[src/rtl/idma_desc64_addr_queue_pkg.sv]
// Shared types and defaults for the desc64 descriptor address queue.
package idma_desc64_addr_queue_pkg;

  localparam int unsigned AddrWidthDefault = 64;
  localparam int unsigned AlignLog2Default = 5;

  typedef logic [AddrWidthDefault-1:0] addr_t;

endpackage

[src/rtl/idma_desc64_addr_fifo.sv]
// Descriptor address storage: circular buffer with wrap-bit pointers and a flush port.
module idma_desc64_addr_fifo #(
  parameter int unsigned Width = 64,
  parameter int unsigned Depth = 4,
  localparam int unsigned IdxW = $clog2(Depth),
  localparam int unsigned PtrW = IdxW + 1
) (
  input  logic             clk_i,
  input  logic             rst_ni,
  input  logic             push_i,
  input  logic [Width-1:0] data_i,
  input  logic             pop_i,
  input  logic             flush_i,
  output logic [Width-1:0] data_o,
  output logic             empty_o,
  output logic             full_o,
  output logic [PtrW-1:0]  usage_o
);

  logic [Width-1:0] mem_q [Depth];
  logic [PtrW-1:0]  wptr_q, wptr_d;
  logic [PtrW-1:0]  rptr_q, rptr_d;
  logic             do_push, do_pop;

  // Equal index with differing wrap bits means the writer has lapped the reader.
  assign full_o  = (wptr_q[PtrW-1] != rptr_q[PtrW-1]) &&
                   (wptr_q[IdxW-1:0] == rptr_q[IdxW-1:0]);
  assign empty_o = (wptr_q == rptr_q);
  assign usage_o = wptr_q - rptr_q;
  assign data_o  = mem_q[rptr_q[IdxW-1:0]];

  assign do_push = push_i && !full_o && !flush_i;
  assign do_pop  = pop_i && !empty_o && !flush_i;

  always_comb begin
    wptr_d = wptr_q;
    rptr_d = rptr_q;
    if (flush_i) begin
      wptr_d = '0;
      rptr_d = '0;
    end else begin
      if (do_push) wptr_d = wptr_q + 1'b1;
      if (do_pop)  rptr_d = rptr_q + 1'b1;
    end
  end

  always_ff @(posedge clk_i) begin
    if (!rst_ni) begin
      wptr_q <= '0;
      rptr_q <= '0;
    end else begin
      wptr_q <= wptr_d;
      rptr_q <= rptr_d;
    end
  end

  always_ff @(posedge clk_i) begin
    if (rst_ni && do_push) begin
      mem_q[wptr_q[IdxW-1:0]] <= data_i;
    end
  end

endmodule

[src/rtl/idma_desc64_addr_queue.sv]
// Descriptor address queue: alignment filter, FIFO, inflight throttle and sticky error flags.
module idma_desc64_addr_queue
  import idma_desc64_addr_queue_pkg::*;
#(
  parameter int unsigned AddrWidth   = $bits(addr_t),
  parameter int unsigned Depth       = 4,
  parameter int unsigned AlignLog2   = AlignLog2Default,
  parameter int unsigned MaxInflight = 4,
  localparam int unsigned UsageW     = $clog2(Depth + 1),
  localparam int unsigned InflW      = $clog2(MaxInflight + 1)
) (
  input  logic                 clk_i,
  input  logic                 rst_ni,
  input  logic [AddrWidth-1:0] in_addr_i,
  input  logic                 in_valid_i,
  output logic                 in_ready_o,
  output logic [AddrWidth-1:0] out_addr_o,
  output logic                 out_valid_o,
  input  logic                 out_ready_i,
  input  logic                 desc_done_i,
  input  logic                 flush_i,
  input  logic                 err_clear_i,
  output logic [UsageW-1:0]    usage_o,
  output logic [InflW-1:0]     inflight_o,
  output logic                 err_misalign_o,
  output logic                 err_underflow_o
);

  localparam logic [InflW-1:0] MaxInfl = InflW'(MaxInflight);

  logic             fifo_empty, fifo_full;
  logic             push_hs, pop_hs, misaligned, underflow;
  logic [InflW-1:0] inflight_q, inflight_d;
  logic             err_misalign_q, err_misalign_d;
  logic             err_underflow_q, err_underflow_d;

  assign in_ready_o  = rst_ni && !fifo_full && !flush_i;
  assign out_valid_o = rst_ni && !fifo_empty && !flush_i && (inflight_q < MaxInfl);

  assign push_hs    = in_valid_i && in_ready_o;
  assign pop_hs     = out_valid_o && out_ready_i;
  assign misaligned = |in_addr_i[AlignLog2-1:0];
  assign underflow  = desc_done_i && (inflight_q == '0);

  idma_desc64_addr_fifo #(
    .Width (AddrWidth),
    .Depth (Depth)
  ) u_fifo (
    .clk_i   (clk_i),
    .rst_ni  (rst_ni),
    .push_i  (push_hs && !misaligned),
    .data_i  (in_addr_i),
    .pop_i   (pop_hs),
    .flush_i (flush_i),
    .data_o  (out_addr_o),
    .empty_o (fifo_empty),
    .full_o  (fifo_full),
    .usage_o (usage_o)
  );

  always_comb begin
    inflight_d      = inflight_q;
    err_misalign_d  = err_misalign_q;
    err_underflow_d = err_underflow_q;
    if (pop_hs && !desc_done_i) begin
      inflight_d = inflight_q + 1'b1;
    end else if (desc_done_i && !pop_hs && !underflow) begin
      inflight_d = inflight_q - 1'b1;
    end
    // Clear first so a same-cycle set event takes priority.
    if (err_clear_i) begin
      err_misalign_d  = 1'b0;
      err_underflow_d = 1'b0;
    end
    if (push_hs && misaligned) err_misalign_d = 1'b1;
    if (underflow)             err_underflow_d = 1'b1;
  end

  always_ff @(posedge clk_i) begin
    if (!rst_ni) begin
      inflight_q      <= '0;
      err_misalign_q  <= 1'b0;
      err_underflow_q <= 1'b0;
    end else begin
      inflight_q      <= inflight_d;
      err_misalign_q  <= err_misalign_d;
      err_underflow_q <= err_underflow_d;
    end
  end

  assign inflight_o      = inflight_q;
  assign err_misalign_o  = err_misalign_q;
  assign err_underflow_o = err_underflow_q;

endmodule

[config.mk]
export PLATFORM = asap7
export DESIGN_NAME = idma_desc64_addr_queue
export DESIGN_NICKNAME = d
export VERILOG_FILES = /design/src/rtl/idma_desc64_addr_queue_pkg.sv /design/src/rtl/idma_desc64_addr_fifo.sv /design/src/rtl/idma_desc64_addr_queue.sv
export SDC_FILE = /design/constraint.sdc
export NUM_CORES = 1
export LEC_CHECK = 0
export ABC_CLOCK_PERIOD_IN_PS = 380
export BUFFER_PORTS_ARGS = -buffer_cell BUFx2_ASAP7_75t_R
export CORE_ASPECT_RATIO = 0.9
export CORE_MARGIN = 1
export CORE_UTILIZATION = 61
export CORNER = TC
export CTS_BUF_LIST = BUFx2_ASAP7_75t_R
export CTS_CLUSTER_SIZE = 10
export DETAILED_ROUTE_END_ITERATION = 10
export GPL_ROUTABILITY_DRIVEN = 0
export HOLD_SLACK_MARGIN = 12.0
export PLACE_DENSITY = 0.94
export SYNTH_ARGS = -nofsm -noshare
export SYNTH_HDL_FRONTEND = slang
export SYNTH_SLANG_ARGS = --single-unit
[constraint.sdc]
# times in ps, capacitances in fF
create_clock -name clk_i -period 380 [get_ports clk_i]
set_clock_uncertainty 5 [all_clocks]
set_input_delay 38 -clock clk_i [delete_from_list [all_inputs] [get_ports clk_i]]
set_output_delay 38 -clock clk_i [all_outputs]
set_load 1 [all_outputs]
==> reports/results.ini, run 1 <==
[synth]
ys_warn_count = 1
synthesis.area_um2 = 175
synthCells = 1390
syn_area_per_cell_um2 = 0.126
ys_seq_area_share_pct = 44.8
synth_async_sr_flop_share_pct = 0
synth-main-ff-cell = DFFHQNx1
synth_nets = 1463
synth_seq_cells = 269
synth.distinct_cells = 27

[floorplanning]
coreArea_um2 = 284
fp-row-count = 59
initial_core_util_pct = 61.7
die_w_um = 19.9
die_y_um = 18.1
ioPinCount = 145
dieArea_um2 = 359

[sta]
min_period_ps = 380
slew_headroom_pct = 41.5
finalSetupViolCount = 0
maxSlewViolCount = 0
finalHoldWorstSlack_ps = 19.4
fin_crit_sh_pct = 100
rsz0062_at_grt = true
max_freq_mhz = 2630
tightestPinTransition_ps = 187
hold_viol = 0

[setup_path]
required_ps = 461
r2r_cells = 7
cp_max_fo = 68
timing.rr.end = u_fifo.mem_q[1][31]
cp_data_arrival_time_ps = 460
start_kind = register
r2r_start = u_fifo.rptr_q[1]
crit_type = register to register
r2r_setup_slack_ps = 0.1
end_kind = register

[clock_tree]
clockRootBuffer = BUFx2
clockBufferDepth = 3
htree_levels = 2
cts_tree = built
cts.sinks = 269
clock_latency_ps = 94
clk_pin_slew_ps = 27
numCtsBuffers = 46

[global_route]
grt_pass1_wl_um = 6040
grt_pass1_vias = 13200
grt_max_degree = 125
grt_use_total_pct = 12.6
grt_overflow = 0

[layout]
layout_commonest_cell = BUFx2
layout-drive-gt1-share_pct = 42.3
layout_common_cells = BUFx2 (524), DFFHQNx1 (267), AO21x1 (249)
final_nets = 1897
areaGrowthSynthToFinish_pct = 22.0
final_util_pct = 75.3
n_antenna_cell = 0
fin_cells = 1969

[placement]
numPortBuffers = 144
dp_hpwl_um = 1920
dp_cells = 1577

[run]
maxCapViolations = 0

[routing]
vias = 13400
drt-initial-drc-count = 344
detail-route-antenna-nets = 0
drcViolationCount = 0
finalWirelength_um = 3770
wl_per_cell_um = 1.92
routed_via_density = 6.82
dr.pass1.iters = 6

[power]
p_leak_nw = 228
p_per_area_nw_per_um2 = 7130
ir_drop_mv = 2.56
report.power.total_mw = 1.52

[min_path]
hold_end = u_fifo.mem_q[0][36]
hold_path_class = primary input to register
worstHoldStart = in_addr_i[36]
whs_path_depth = 5

[outcome]
status = finished, final reports clean

[how the worst max path moves through the flow]
stage                      from                   to  slack, ps  depth (start not counted)
3_3_place_gp   u_fifo.rptr_q[1]        inflight_o[2]         41                          8
5_1_grt                register       out_addr_o[30]         -7                          6
4_1_cts                register       out_addr_o[30]          4                          6
3_5_place_dp   u_fifo.rptr_q[1]        inflight_o[2]         36                          8
2_1_floorplan  u_fifo.wptr_q[0]        inflight_o[2]         45                         10
6_report       u_fifo.rptr_q[1]  u_fifo.mem_q[1][31]        0.1                          7
[repair_timing]
item                       4_1_cts  5_1_grt
setup buffers                    3        1
pin swaps                        0        0
gates resized for setup          0       17
setup endpoints to repair       62       51
hold endpoints to repair       249       24
hold buffers                   303       10
[where the power goes]
group | switching [mW] | total (mW) | internal (mW)
Combinational | 0.0648 | 0.172 | 0.107
Sequential | 0.0145 | 0.874 | 0.859
Clock | 0.298 | 0.477 | 0.179
[cell type report]
cell class | instances | area [um^2]
clock buffer | 67 | 4.88
tap | 118 | 3.44
sequential | 269 | 78.5
timing repair buffer | 486 | 38.0
clock inverter | 8 | 0.510
multi-input combinational | 874 | 82.0
fill | 1085 | 70.1
inverter | 147 | 6.46
[Yosys cell counts (2+ instances only)]
cell type,instances,area share [%]
DFFHQNx1,269,45
AO21x1,249,12
NOR2x1,197,9.8
NAND2x1,185,9.2
INVx1,146,3.6
OA21x2,126,7.3
OA211x2,65,4.3
BUFx2,61,2.5
BUFx3,31,1.5
AND2x2,15,0.75
AND3x1,8,0.40
BUFx6f,7,0.58
XNOR2x2,4,0.37
XOR2x2,4,0.37
AND4x1,3,0.17
OR4x1,3,0.17
OR5x1,3,0.20
AND5x2,2,0.33
FAx1,2,0.23
OR3x1,2,0.10
XNOR2x1,2,0.20
[registers in the layout (all words and copies together) (netlist names), named ones only]
register         flops
u_fifo.mem_q       256
u_fifo.wptr_q        3
err_misalign_o       1
inflight_o           3
u_fifo.rptr_q        3
err_underflow_o      1
[kinds of logic after synthesis]
kind of cell | after synthesis | synth area share, %
flops | 269 | 44.8
xor+xnor | 10 | 0.932
fa+ha+maj | 2 | 0.233
buf+inv | 247 | 8.41
simple gates | 421 | 21.4
compound gates | 441 | 24.2
[critical path, stage by stage (launching register included)]
cell	delay [ps]
DFFHQNx1	82
XOR2x2	48
OR3x2	25
AND5x2	46
BUFx10	33
NOR2x1	28
AO21x1	27
BUFx2	20
[metrics by stage]
stage          instance area, um^2  setup TNS [ps]  setup WS [ps]
6_report                       214               0          0.106
3_5_place_dp                   184               0           36.0
3_3_place_gp                   184               0           41.3
5_1_grt                        214            -154          -7.40
4_1_cts                        212               0           3.98
2_1_floorplan                  175               0           45.3
[layer usage]
layer	vias up	wire length, um	global-route usage, %
M7	-	0	0
M6	0	0	0
M5	0	119	2.78
M4	141	398	2.99
M3	845	2020	28.9
M2	7083	1240	26.3
M1	5357	-	-
Power figures use the tool's default switching activity.
==> run 2, diff against run 1 <==
--- a/config.mk
+++ b/config.mk
@@ -5,18 +5,18 @@
 export SDC_FILE = /design/constraint.sdc
 export NUM_CORES = 1
 export LEC_CHECK = 0
-export ABC_CLOCK_PERIOD_IN_PS = 380
+export ABC_CLOCK_PERIOD_IN_PS = 450
 export BUFFER_PORTS_ARGS = -buffer_cell BUFx2_ASAP7_75t_R
 export CORE_ASPECT_RATIO = 0.9
 export CORE_MARGIN = 1
-export CORE_UTILIZATION = 61
+export CORE_UTILIZATION = 62
 export CORNER = TC
 export CTS_BUF_LIST = BUFx2_ASAP7_75t_R
 export CTS_CLUSTER_SIZE = 10
 export DETAILED_ROUTE_END_ITERATION = 10
 export GPL_ROUTABILITY_DRIVEN = 0
 export HOLD_SLACK_MARGIN = 12.0
-export PLACE_DENSITY = 0.94
+export PLACE_DENSITY = 0.95
 export SYNTH_ARGS = -nofsm -noshare
 export SYNTH_HDL_FRONTEND = slang
 export SYNTH_SLANG_ARGS = --single-unit
==> constraint.sdc (replaced) <==
# times in ps, capacitances in fF
create_clock -name clk_i -period 450 [get_ports clk_i]
set_clock_uncertainty 5 [all_clocks]
set_input_delay 45 -clock clk_i [delete_from_list [all_inputs] [get_ports clk_i]]
set_output_delay 45 -clock clk_i [all_outputs]
set_load 1 [all_outputs]
==> reports/results.ini, run 2 (synthesis gave the netlist of run 1 again) <==
[routing]
wl_m3_um = 1780
detail-route-antenna-nets = 0
finalWirelength_um = 3520
wl_m4_um = 370
vias = 13100
drt-initial-drc-count = 271
dr.pass1.iters = 4
wl_m2_um = 1260
routed_via_density = 6.84
wl_per_cell_um = 1.84
drcViolationCount = 0

[clock_tree]
cts.sinks = 269
clk_pin_slew_ps = 25
htree_levels = 2
clock_latency_ps = 95
numCtsBuffers = 46
clockRootBuffer = BUFx2
cts_tree = built
clockBufferDepth = 3

[sta]
tightestPinTransition_ps = 225
fin_setup_tns_ps = 0
finalSetupViolCount = 0
hold_viol = 0
finalHoldWorstSlack_ps = 19.4
maxSlewViolCount = 0
worst_slack_ps = 6.20
max_freq_mhz = 2250
min_period_ps = 444
fin_crit_sh_pct = 98.6
slew_headroom_pct = 29.6

[layout]
largest_reg_flops = 256
final.fill_count = 1111
final_nets = 1845
postLayoutCellArea_um2 = 208
layout-drive-gt1-share_pct = 40.4
fin_cells = 1909
layout_common_cells = BUFx2 (475), DFFHQNx1 (267), AO21x1 (249)
n_antenna_cell = 0
layout_commonest_cell = BUFx2
areaGrowthSynthToFinish_pct = 18.9
final_util_pct = 75.3

[placement]
dp_cells = 1568
numPortBuffers = 144
postPlaceCellArea_um2 = 183
dp_hpwl_um = 1870
dp_slack_ps = 83.0

[floorplanning]
initial_core_util_pct = 63.4
coreArea_um2 = 277
ioPinCount = 145
fp-row-count = 58
die_y_um = 17.9
dieArea_um2 = 354
die_w_um = 19.7

[setup_path]
r2r_start = u_fifo.wptr_q[0]
timing.rr.end = u_fifo.mem_q[1][37]
cp_max_fo = 38
cp_data_arrival_time_ps = 394
critical-path-slowest-cell = DFFHQNx3
cpPeakStageDelay_ps = 112
crit_type = register to output port
start_kind = register
end_kind = output port
r2r_setup_slack_ps = 41
crit_chain = BUFx10 -> OA211x2 -> AO21x1 -> BUFx2
required_ps = 400
r2r_cells = 8

[global_route]
grt_use_total_pct = 11.7
grt_overflow = 0
grt_max_degree = 124
grt_pass1_wl_um = 5620
grt_pass1_vias = 12500

[power]
ir_drop_mv = 2.13
report.power.total_mw = 1.26
p_leak_nw = 218
p_per_area_nw_per_um2 = 6030

[min_path]
hold_path_class = primary input to register
worstHoldStart = in_addr_i[22]
whs_path_depth = 5
hold_end = u_fifo.mem_q[2][22]

[outcome]
status = finished, final reports clean

[run]
maxCapViolations = 0

## run 2: cell types whose count changed in the layout (fill, tap and decap cells not counted), sizes merged
cell / delta
BUF: -59
INV: +1
## run 2: worst max-delay path, delay by kind of cell, from the launching register on
| family | cells | cell delay (ps) |
|---|---|---|
| DFF | 1 | 112 |
| AOI/OAI and AO/OA | 2 | 78 |
| buffers and inverters | 2 | 72 |
## run 2: cell type report
cell class / instances / area (um^2) / share of cell area [%]
flip-flops and latches: 269 / 78.5 / 37.7
clock buffers: 60 / 4.37 / 2.10
inverters: 147 / 6.47 / 3.11
well taps: 116 / 3.38 / 1.62
multi-input cells: 874 / 82.0 / 39.4
clock inverters: 9 / 0.539 / 0.259
repair buffers: 434 / 33.0 / 15.8
## run 2: per-layer routing
metal	share of wire, %	vias up	track usage (%)
M2	36	6852	25.9
M3	51	808	25.4
M6	0	0	0
M7	0	-	0
M1	-	5249	-
M4	11	147	2.74
M5	3.2	0	2.58
## run 2: how the worst max path moves through the flow
stage                     start              to  slack (ps)  cells after the start
3_3_place_gp   u_fifo.wptr_q[0]   inflight_o[2]          93                      9
6_report               register  out_addr_o[43]           6                      4
3_5_place_dp   u_fifo.wptr_q[0]   inflight_o[2]          83                      9
2_1_floorplan  u_fifo.wptr_q[0]   inflight_o[2]         115                     10
4_1_cts                register  out_addr_o[38]         0.7                      5
5_1_grt                register  out_addr_o[43]        -0.4                      4
## run 2: where the power goes
group / internal (mW) / total, mW / leakage (nW) / switching [mW]
combinational: 0.0853 / 0.137 / 156 / 0.0520
sequential: 0.726 / 0.738 / 57.5 / 0.0119
clock: 0.137 / 0.381 / 4.58 / 0.244
## run 2: timing repair
item                                    CTS  global route
endpoints found under the setup margin    0            50
setup buffers                             0             1
hold endpoints to repair                246            25
resized for setup                         0             1
hold buffers                            251            20
==> run 3, diff against run 2 <==
--- a/config.mk
+++ b/config.mk
@@ -5,6 +5,7 @@
 export SDC_FILE = /design/constraint.sdc
 export NUM_CORES = 1
 export LEC_CHECK = 0
+export ABC_AREA = 1
 export ABC_CLOCK_PERIOD_IN_PS = 450
 export BUFFER_PORTS_ARGS = -buffer_cell BUFx2_ASAP7_75t_R
 export CORE_ASPECT_RATIO = 0.9
@@ -16,7 +17,7 @@
 export DETAILED_ROUTE_END_ITERATION = 10
 export GPL_ROUTABILITY_DRIVEN = 0
 export HOLD_SLACK_MARGIN = 12.0
-export PLACE_DENSITY = 0.95
+export PLACE_DENSITY = 0.94
 export SYNTH_ARGS = -nofsm -noshare
 export SYNTH_HDL_FRONTEND = slang
 export SYNTH_SLANG_ARGS = --single-unit
==> reports/results.ini, run 3 <==
[clock_tree]
clk_pin_slew_ps = 26
clock_latency_ps = 100
clockRootBuffer = BUFx2
cts.sinks = 269
post-cts-setup-buffers = 0
clockBufferDepth = 3
numCtsBuffers = 48
htree_levels = 2
cts_tree = built

[setup_path]
cp_data_arrival_time_ps = 378
end_kind = output port
r2r_cells = 9
cpPeakStageDelay_ps = 77
required_ps = 400
critical-path-slowest-cell = DFFHQNx3
crit_chain = BUFx8 -> AO21x1 -> AO21x1 -> NAND2x1 -> BUFx2
crit_type = register to output port
r2r_start = u_fifo.wptr_q[0]
timing.rr.end = u_fifo.mem_q[1][51]
cp_max_fo = 128
worstSetupEndpoint = out_addr_o[43]
start_kind = register
cpMostUsedCell = AO21x1
r2r_setup_slack_ps = 46

[synth]
synth-main-ff-cell = DFFHQNx1
synthCells = 1856
synth_seq_cells = 269
synth_fa_ha_area_share_pct = 0.174
synth_compound_area_share_pct = 23.2
synth_top_area_share_pct = 33.5
ys_seq_area_share_pct = 33.5
synth_async_sr_flop_share_pct = 0
synth.area.top_cells = DFFHQNx1 (34%), NAND3x1 (16%), OAI21x1 (12%)
synth_nets = 1929
synthesis.area_um2 = 234
synth_top_area_cell = DFFHQNx1
synth_comb_area_leader = simple AND/OR/NAND/NOR gates
synthSimpleGateAreaFrac_pct = 29.1
synth_commonest_cells = NAND2x1 (313), DFFHQNx1 (269), INVx1 (261), AO21x1 (259), OAI21x1 (241)
yosysMostFrequentCell = NAND2x1
synth-xor-area-share_pct = 0.560
ys_warn_count = 1
syn_area_per_cell_um2 = 0.126
synth.distinct_cells = 28

[outcome]
status = finished, final reports clean

[routing]
wl_per_cell_um = 2.12
dr.pass1.iters = 4
detail-route-antenna-nets = 0
routed_via_density = 7.30
drcViolationCount = 0
drt-initial-drc-count = 370
finalWirelength_um = 4900
vias = 16900

[power]
report.power.total_mw = 1.31
ir_drop_mv = 1.71
p_per_area_nw_per_um2 = 5080
p_leak_nw = 236

[layout]
final_util_pct = 70.0
final_nets = 2224
n_antenna_cell = 0
layout_commonest_cell = BUFx2
postLayoutCellArea_um2 = 259
largest_reg_flops = 256
final.fill_count = 1630
layout-drive-gt1-share_pct = 25.4
layout_common_cells = BUFx2 (479), NAND2x1 (313), DFFHQNx1 (267)
areaGrowthSynthToFinish_pct = 10.4

[sta]
max_freq_mhz = 2340
rsz0062_at_grt = false
worst_slack_ps = 22.1
hold_viol = 0
slew_headroom_pct = 38.1
min_period_ps = 428
tightestPinTransition_ps = 198
finalSetupViolCount = 0
fin_setup_tns_ps = 0
maxSlewViolCount = 0
fin_crit_sh_pct = 95.1

[floorplanning]
ioPinCount = 145
fp-row-count = 67
die_y_um = 20.4
initial_core_util_pct = 63.4
die_w_um = 22.5
dieArea_um2 = 459
coreArea_um2 = 369

[placement]
dp_slack_ps = 81.3
dp_hpwl_um = 2770
postPlaceCellArea_um2 = 234
numPortBuffers = 144

[global_route]
grt_use_total_pct = 12.9
grt_max_degree = 129
grt_pass1_wl_um = 7840
grt_overflow = 0
grt_pass1_vias = 16100

[run]
maxCapViolations = 0

[min_path]
whs_path_depth = 6
hold_path_class = primary input to register

[run 3: what timing repair did]
item,4_1_cts,5_1_grt
resized for setup,0,1
endpoints found under the setup margin,0,4
hold endpoints to repair,249,2
hold buffers,263,2
[run 3: power by group]
part	switching [mW]	internal, mW
registers	0.00974	0.729
logic	0.0786	0.0857
clock network	0.254	0.155
total	0.342	0.970
[run 3: cell type report]
class,count,area (um^2),area share (%)
clock buffers,70,5.10,1.97
clock inverters,5,0.292,0.113
inverters,261,11.6,4.48
multi-input cells,1116,124,48.0
flip-flops and latches,269,78.5,30.4
well taps,134,3.91,1.51
repair buffers,455,35.2,13.6
[run 3: cell families after synthesis]
| kind of cell | after synthesis |
|---|---|
| compound gates | 530 |
| xor+xnor | 8 |
| fa+ha+maj | 2 |
| buf+inv | 471 |
| flops | 269 |
| simple gates | 576 |
[run 3: per-stage QoR]
step / hold slack, ps / std cells
after floorplan: 40.9 / 1856
after global placement: 44.3 / 1970
after detailed placement: 44.9 / 1970
after CTS: 12.3 / 2308
after global routing: 12.2 / 2310
final: 22.7 / 2310
[run 3: metal layers]
layer  wire length (um)  up-vias  GRT usage (%)
M1                    -     6481              -
M3                 2500     1155           27.7
M6                    0        0              0
M4                  619      162           2.68
M2                 1630     9058           29.3
M7                    0        -              0
M5                  144        0           2.77
[run 3: worst min path at each step]
stage / from / to / slack [ps]
3_3_place_gp: u_fifo.mem_q[3][0] / u_fifo.mem_q[3][0] / 44
4_1_cts: desc_done_i / err_underflow_o / 12
3_5_place_dp: u_fifo.mem_q[3][3] / u_fifo.mem_q[3][3] / 45
2_1_floorplan: rst_ni / inflight_o[2] / 41
5_1_grt: in_addr_i[35] / u_fifo.mem_q[1][35] / 12
6_report: in_addr_i[57] / u_fifo.mem_q[2][57] / 23
[run 3: worst max-delay path, delay by kind of cell, from the launching register on]
| kind | cells | cell delay, ps |
|---|---|---|
| buffers and inverters | 2 | 85 |
| DFF | 1 | 77 |
| AOI/OAI and AO/OA | 2 | 67 |
| and+or+nand+nor | 1 | 15 |
